`src/rtl/sram_arb.sv`:
```
// sram_arb: two-requester arbiter for one word port of the capability SRAM.
// Round-robin grant, a lock that keeps a requester as owner across
// back-to-back accesses (with an idle timeout), and one-cycle read-response
// routing back to the requester that issued the read.
module sram_arb #(
   parameter int unsigned SramAw      = 15,
   parameter int unsigned DataWidth   = 32,
   parameter int unsigned LockTimeout = 4
) (
   input  logic                      clk_i,
   input  logic                      rst_ni,
   input  logic [1:0]                req_i,
   input  logic [1:0]                we_i,
   input  logic [1:0]                lock_i,
   input  logic [1:0][SramAw-1:0]    addr_i,
   input  logic [1:0][DataWidth-1:0] wdata_i,
   input  logic [1:0][DataWidth-1:0] wmask_i,
   input  logic [1:0]                wcap_i,
   output logic [1:0]                gnt_o,
   output logic [1:0]                rvalid_o,
   output logic [DataWidth-1:0]      rdata_o,
   output logic                      rcap_o,
   output logic                      mem_req_o,
   output logic                      mem_we_o,
   output logic [SramAw-1:0]         mem_addr_o,
   output logic [DataWidth-1:0]      mem_wdata_o,
   output logic [DataWidth-1:0]      mem_wmask_o,
   output logic                      mem_wcap_o,
   input  logic [DataWidth-1:0]      mem_rdata_i,
   input  logic                      mem_rcap_i,
   output logic                      locked_o
);

   localparam int unsigned CntW = $clog2(LockTimeout + 1);

   typedef enum logic {
      Unlocked,
      Locked
   } state_e;

   state_e            state_q, state_d;
   logic              owner_q, owner_d;
   logic              prio_q, prio_d;
   logic [CntW-1:0]   cnt_q, cnt_d;
   logic [1:0]        rv_q;
   logic              sel;

   // Index of the granted requester; only meaningful while a grant is active.
   assign sel = gnt_o[1];

   // State, priority pointer, idle counter and pending read routing.
   always_ff @(posedge clk_i or negedge rst_ni) begin
      if (!rst_ni) begin
         state_q <= Unlocked;
         owner_q <= 1'b0;
         prio_q  <= 1'b0;
         cnt_q   <= '0;
         rv_q    <= '0;
      end else begin
         state_q <= state_d;
         owner_q <= owner_d;
         prio_q  <= prio_d;
         cnt_q   <= cnt_d;
         rv_q    <= gnt_o & ~we_i;
      end
   end

   // Grant: only the owner while locked, otherwise round-robin on contention.
   always_comb begin
      gnt_o = '0;
      if (state_q == Locked) begin
         gnt_o[owner_q] = req_i[owner_q];
      end else if (&req_i) begin
         gnt_o[prio_q] = 1'b1;
      end else begin
         gnt_o = req_i;
      end
   end

   // Next state: lock/unlock on grant, idle timeout releases a silent owner.
   always_comb begin
      state_d = state_q;
      owner_d = owner_q;
      prio_d  = prio_q;
      cnt_d   = cnt_q;
      if (|gnt_o) begin
         prio_d = ~sel;
         cnt_d  = '0;
         if (lock_i[sel]) begin
            state_d = Locked;
            owner_d = sel;
         end else begin
            state_d = Unlocked;
         end
      end else if (state_q == Locked) begin
         // Release happens on the cycle the count would reach LockTimeout, so
         // the counter never has to hold a value beyond it.
         if (32'(cnt_q) + 32'd1 >= LockTimeout) begin
            state_d = Unlocked;
            prio_d  = ~owner_q;
            cnt_d   = '0;
         end else begin
            cnt_d = cnt_q + 1'b1;
         end
      end
   end

   // SRAM port mux from the granted requester; write controls forced low when idle.
   always_comb begin
      mem_req_o   = |gnt_o;
      mem_we_o    = mem_req_o & we_i[sel];
      mem_addr_o  = addr_i[sel];
      mem_wdata_o = wdata_i[sel];
      mem_wmask_o = mem_req_o ? wmask_i[sel] : '0;
      mem_wcap_o  = mem_req_o & wcap_i[sel];
   end

   assign rvalid_o = rv_q;
   assign rdata_o  = mem_rdata_i;
   assign rcap_o   = mem_rcap_i;
   assign locked_o = (state_q == Locked);

endmodule

```
`config.mk`:
```
export PLATFORM = asap7
export DESIGN_NAME = sram_arb
export DESIGN_NICKNAME = d
export VERILOG_FILES = /design/src/rtl/sram_arb.sv
export SDC_FILE = /design/constraint.sdc
export NUM_CORES = 1
export LEC_CHECK = 0
export ABC_AREA = 1
export BUFFER_PORTS_ARGS = -buffer_cell BUFx4_ASAP7_75t_R
export CELL_PAD_IN_SITES_DETAIL_PLACEMENT = 0
export CELL_PAD_IN_SITES_GLOBAL_PLACEMENT = 1
export CORE_ASPECT_RATIO = 0.5
export CORE_MARGIN = 0.5
export CORE_UTILIZATION = 17
export CORNER = BC
export DETAILED_ROUTE_END_ITERATION = 12
export GPL_TIMING_DRIVEN = 0
export PLACE_DENSITY_LB_ADDON = 0.08
export SETUP_SLACK_MARGIN = 10.0
export SYNTH_ARGS = -nofsm -noshare
export SYNTH_HDL_FRONTEND = slang
export SYNTH_SLANG_ARGS = --single-unit
```
`constraint.sdc`:
```
# times in ps, capacitances in fF
create_clock -name clk_i -period 210 [get_ports clk_i]
set_input_delay 42 -clock clk_i [delete_from_list [all_inputs] [get_ports clk_i]]
set_output_delay 42 -clock clk_i [all_outputs]
set_load 3 [all_outputs]
```
==> results.md, run 1 <==
- Status: finished with violations
- Reg2Reg Depth: 11
- CTS max path bufs: 2
- Worst skew pair latency: 34 ps
- Initial DRT Pass Iterations: 2
- # IOs: 321
- CTS buffer count: 3
- Placed Cells: 627
- Fmax: 3850 MHz
- CTS Hold Bufs: 0
- Synth warn: 1
- Leak: 0.0422 uW
- Critical path buffers and inverters: 5
- Gpl congestion: 0.567
- CTS tree: done
- Final non-filler cell area: 62.2 sq um
- Clock transition at the registers of the reported paths: 9 ps
- Inserted Diodes: 0
- Via count of the routed design: 3,702
- Main combinational cell family by area after synthesis: compound AO/OA/AOI/OAI gates
- Clock sinks: 7
- Crit-path cells: BUFx12, INVx6, NAND3x2, OAI21x1, BUFx3, BUFx6f, AO21x1, OA21x2, BUFx4
- Die height: 9.86 um
- Required time of the critical path: 168 ps
- Total track usage: 7.58%
- RSZ-0062 raised after global routing: yes
- Compound-Gate Fraction of Synth Area: 44.8%
- Sequential-to-total area share from yosys stat: 9.95%
- Core area: 153 sq um
- Hold Crit Class: in -> async
- Violated checks: negative setup slack
- GR Overflow Total: 0
- Synthesized cell area: 26.7 sq um
- Vias per inst: 5.67
- Clock Skew: 0.668 ps
- Top delay family on crit path: buffers and inverters
- Synthesized flop and latch total: 7
- Final Setup Violations: 84
- Initial Util: 17.5%
- Dominant cell type by area after synthesis: AO21x1
- Final min period: 260 ps
- Slowest stage delay, CP: 42 ps
- Max Slew Vio Count: 0
- DP Area: 58.8 sq um
- DRT antenna net count: 0
- Final WL: 1200 um
- # rows: 32
- Maximum vdd ir drop: 0.00639 V
- Area share of and/or/nand/nor cells after synthesis: 24.3%
- Commonest non-fill, non-tap cell in the layout: BUFx4
- First-pass GRT wire length: 1810 um
- DRC: 0
- Max Cap Viol: 0
- Critical path's slowest cell: DFFASRHQNx1
- Pwr Total: 2110 uW
- Maximum number of pins on one net before global-route repair: 11
- Crit. End Element: output pin
- Adder-cell share of the synthesized area: 0%
- Area Overhead vs Synth: 133%
- Root Buffer: BUFx4
- XOR/XNOR share of the synthesized area: 0.601%
- Largest cells by area after synthesis: AO21x1, AND2x2, OA21x2
- Tcrit/Tclk final: 124%
- Max FO, Critical Path: 10
- Final hold vios: 0
- Worst path arrival time: 218 ps
- Mapped Cells: 270
- Power Dens Cells: 33,900 nW/um^2
- Syn_area_per_cell: 0.0988 sq um
- Measured slew at the worst slew-check pin: 38.1 ps
- Non-Filler Instances: 653
- Post-route worst setup slack: -49.8 ps
- Share of the synthesized area in the top cell type: 26.6%
- Distinct cell type count of the synthesized netlist: 23
- H-tree Lvls: 1
- Most frequent cells in the layout: BUFx4, AND2x2, AO21x1, AO21x2, BUFx2
- Layout filler cell count: 832
- CP Depth: 9
- Worst relative slew slack: 88.1%
- Fraction of layout instances using a drive strength above 1: 85.1%
- Vias in the first global route: 3,838
- Die area: 185 sq um
- Port-buffer cells: 287
- Final hold slack: 5.96 ps
- Dpl hpwl: 1040 um
- Drt wl/cell: 1.84 um
- First DRT Iteration DRCs: 26
- NumNets Final: 791
- Chip Width: 18.7 um
- CP Launch Type: flop
- Kind of critical path: reg -> out
## logic make-up after synthesis
group,Yosys count
AO/OA/AOI/OAI,125
XOR/XNOR,1
buffers and inverters,67
flip-flops,7
other,1
AND/OR/NAND/NOR,69
## stage by stage
| step | worst slack [ps] | setup TNS [ps] | utilization, % |
|---|---|---|---|
| 2_1_floorplan | 3.30 | 0 | - |
| 3_3_place_gp | -27.0 | -2002 | 38.5 |
| 3_5_place_dp | -27.6 | -2020 | 38.5 |
| 4_1_cts | -50.6 | -3964 | 40.3 |
| 5_1_grt | -59.3 | -4634 | 40.7 |
| 6_report | -49.8 | -3889 | 40.7 |
## repair_timing
action | 4_1_cts | 5_1_grt
pin swaps | 2 | 2
resized for setup | 23 | 14
endpoints found under the setup margin | 84 | 89
setup buffers | 18 | 2
gates cloned | 2 | 0
## state kept, by name, summed over array words and instances, names as in the netlist
register	cells
cnt_q	2
rvalid_o	2
owner_q	1
prio_q	1
locked_o	1
## layer usage
layer	vias to the layer above	part of all wire [%]	global-route usage (%)	routed length [um]
M4	231	13	3.32	158
M5	0	16	6.19	189
M3	366	39	13.7	469
M7	-	0	0	0
M2	1602	32	14.4	381
M1	1503	-	-	-
M6	0	0	0	0
## Yosys cell counts
library cell,count
NAND3x2,1
AND2x2,50
NOR3x1,1
AOI211x1,3
DFFASRHQNx1,7
BUFx6f,6
OA21x2,33
BUFx12f,1
NOR2x2,3
TIEHIx1,1
NAND2x1,9
BUFx3,10
AOI22x1,1
BUFx2,38
INVx1,10
AO21x1,81
AND3x1,2
INVx2,1
NOR2x1,3
INVx6,1
XOR2x2,1
AOI21x1,3
OAI21x1,4
## power by group
group / total [uW] / internal (uW) / switching (uW)
logic: 1970 / 1170 / 800
clock network: 58.2 / 39.9 / 18.3
registers: 82.3 / 68.8 / 13.5
## area by class of cell
cell class | instances | area, sq um | share of cell area (%)
Clock buffer | 4 | 0.379 | 0.610
Buffer | 55 | 5.32 | 8.56
Multi-Input combinational cell | 195 | 19.4 | 31.2
Sequential cell | 7 | 2.65 | 4.27
Timing Repair Buffer | 309 | 31.6 | 50.8
Inverter | 12 | 0.627 | 1.01
Tie cell | 7 | 0.306 | 0.493
Tap cell | 64 | 1.87 | 3.00
## path summary, 6_finish.rpt
kind                                       from               endpoint  slack, ps
setup reg to reg             locked_o$_DFF_PN0_     locked_o$_DFF_PN0_          8
max in group asynchronous                rst_ni  rvalid_o[1]$_DFF_PN0_        193
min in group clk_i                      we_i[1]  rvalid_o[1]$_DFF_PN0_         20
setup / recovery             locked_o$_DFF_PN0_        mem_wmask_o[25]        -50
hold / removal                           rst_ni     locked_o$_DFF_PN0_          6
hold reg to reg            cnt_q[1]$_DFFE_PN0P_   cnt_q[1]$_DFFE_PN0P_         45
Note: power is estimated with default switching activity, not from simulation.
==> inputs of run 2 (changes only) <==
--- a/config.mk
+++ b/config.mk
@@ -17,6 +17,7 @@
 export GPL_TIMING_DRIVEN = 0
 export PLACE_DENSITY_LB_ADDON = 0.08
 export SETUP_SLACK_MARGIN = 10.0
+export SKIP_LAST_GASP = 1
 export SYNTH_ARGS = -nofsm -noshare
 export SYNTH_HDL_FRONTEND = slang
 export SYNTH_SLANG_ARGS = --single-unit
==> results.md, run 2 (synthesis results as in run 1) <==
- Max FO, Critical Path: 10
- Most frequent cells in the layout: BUFx4, AND2x2, AO21x1, AO21x2, BUFx2
- # IOs: 321
- Vias in the first global route: 3,835
- First DRT Iteration DRCs: 22
- Final min period: 260 ps
- DRC: 0
- Reg-to-Reg End: locked_o$_DFF_PN0_
- Placed Cells: 627
- Total track usage: 7.58%
- Port-buffer cells: 287
- Commonest non-fill, non-tap cell in the layout: BUFx4
- Tcrit/Tclk final: 124%
- Top delay family on crit path: buffers and inverters
- Max Cap Viol: 0
- Critical path's slowest cell: DFFASRHQNx1
- DRT antenna net count: 0
- Most used cell, CP: BUFx3
- Maximum vdd ir drop: 0.00610 V
- Violated checks: negative setup slack
- CTS buffer count: 3
- Non-Filler Instances: 652
- Critical Path End: mem_wmask_o[6]
- Hold Crit Class: in -> async
- Final Setup Violations: 84
- R2R Setup Slk: 15 ps
- CTS tree: done
- Vias per inst: 5.67
- Worst skew pair latency: 34 ps
- Final WL: 1200 um
- Fmax: 3850 MHz
- RSZ-0062 raised after global routing: yes
- M3 Use GR: 13.7%
- # rows: 32
- Die height: 9.86 um
- Chip Width: 18.7 um
- Power Dens Cells: 33,700 nW/um^2
- Slowest stage delay, CP: 42 ps
- Worst relative slew slack: 88.2%
- Via count of the routed design: 3,700
- Fraction of layout instances using a drive strength above 1: 85.0%
- Drt wl/cell: 1.84 um
- Maximum number of pins on one net before global-route repair: 11
- CP Depth: 8
- First-pass GRT wire length: 1810 um
- Core area: 153 sq um
- Post-route worst setup slack: -49.8 ps
- Clock sinks: 7
- Reg2Reg Depth: 10
- Clock Skew: 0.645 ps
- Grt M4 use: 3.32%
- Worst path arrival time: 218 ps
- Initial DRT Pass Iterations: 2
- M2 GRT Util: 14.4%
- Max Slew Vio Count: 0
- Pre-CTS WS: -27.6 ps
- Reg2reg start: locked_o$_DFF_PN0_
- Gpl congestion: 0.567
- Dpl hpwl: 1040 um
- Initial Util: 17.5%
- Root Buffer: BUFx4
- Critical path buffers and inverters: 5
- Inserted Diodes: 0
- GR Overflow Total: 0
- H-tree Lvls: 1
- Crit. End Element: output pin
- Leak: 0.0415 uW
- Kind of critical path: reg -> out
- Crit-path cells: BUFx12, BUFx3, NOR3x2, AOI21x1, BUFx6f, BUFx3, OA21x2, BUFx4
- Die area: 185 sq um
- Measured slew at the worst slew-check pin: 37.8 ps
- Final hold vios: 0
- CTS max path bufs: 2
- Crit path launch: locked_o$_DFF_PN0_
- Status: finished with violations
- GRT busiest layer: M2
- CP Launch Type: flop
- NumNets Final: 790
- Clock transition at the registers of the reported paths: 9 ps
- Required time of the critical path: 168 ps
- Area Overhead vs Synth: 131%
==> run 2: changes by cell type in the layout (fill, tap and decap cells not counted), sizes merged <==
| cell | delta |
|---|---|
| BUF | -1 |
==> run 2: how the worst min path moves through the flow <==
stage | startpoint | end | slack, ps | cells after the start
final | rst_ni | locked_o$_DFF_PN0_ | 6 | 1
after global placement | cnt_q[1]$_DFFE_PN0P_ | cnt_q[1]$_DFFE_PN0P_ | 43 | 1
after CTS | rst_ni | cnt_q[0]$_DFFE_PN0P_ | 6 | 1
after global routing | rst_ni | locked_o$_DFF_PN0_ | 5 | 1
after floorplan | rst_ni | cnt_q[0]$_DFFE_PN0P_ | 25 | 0
after detailed placement | cnt_q[1]$_DFFE_PN0P_ | cnt_q[1]$_DFFE_PN0P_ | 44 | 1
==> run 2: final cells by class <==
type | count | area (sq um)
fill | 833 | 91.0
timing repair buffer | 308 | 31.4
multi-input combinational | 195 | 19.4
buffer | 55 | 5.06
sequential | 7 | 2.65
tap | 64 | 1.87
inverter | 12 | 0.627
clock buffer | 4 | 0.379
tie | 7 | 0.306
==> run 2: repair_timing <==
item / 4_1_cts / 5_1_grt
hold buffers: 0 / 0
gates resized for setup: 14 / 8
setup buffers: 18 / 2
cloned: 2 / 0
endpoints found under the setup margin: 84 / 89
pin swaps: 1 / 1
==> run 2: through the flow <==
stage                     total power [uW]  utilization [%]  hold slack, ps  area (sq um)  setup TNS, ps
after global routing                  2160             40.4            4.86          61.6          -4657
after global placement                1910             38.5            43.4          58.8          -2002
after floorplan                       1220                -            25.1          27.6              0
after detailed placement              1900             38.5            44.2          58.8          -2020
after CTS                             2080             40.2            6.13          61.3          -4031
final                                 2070             40.4            6.05          61.6          -3944
==> run 2: metal layers <==
layer	vias up	wire length [um]	part of all wire (%)
M1	1501	-	-
M2	1599	377	31
M5	0	188	16
M6	0	0	0
M7	-	0	0
M4	230	163	14
M3	370	467	39
==> run 2: report_power, final <==
part / internal [uW] / switching, uW
logic: 1140 / 794
clock network: 39.9 / 18.1
registers: 68.8 / 13.5
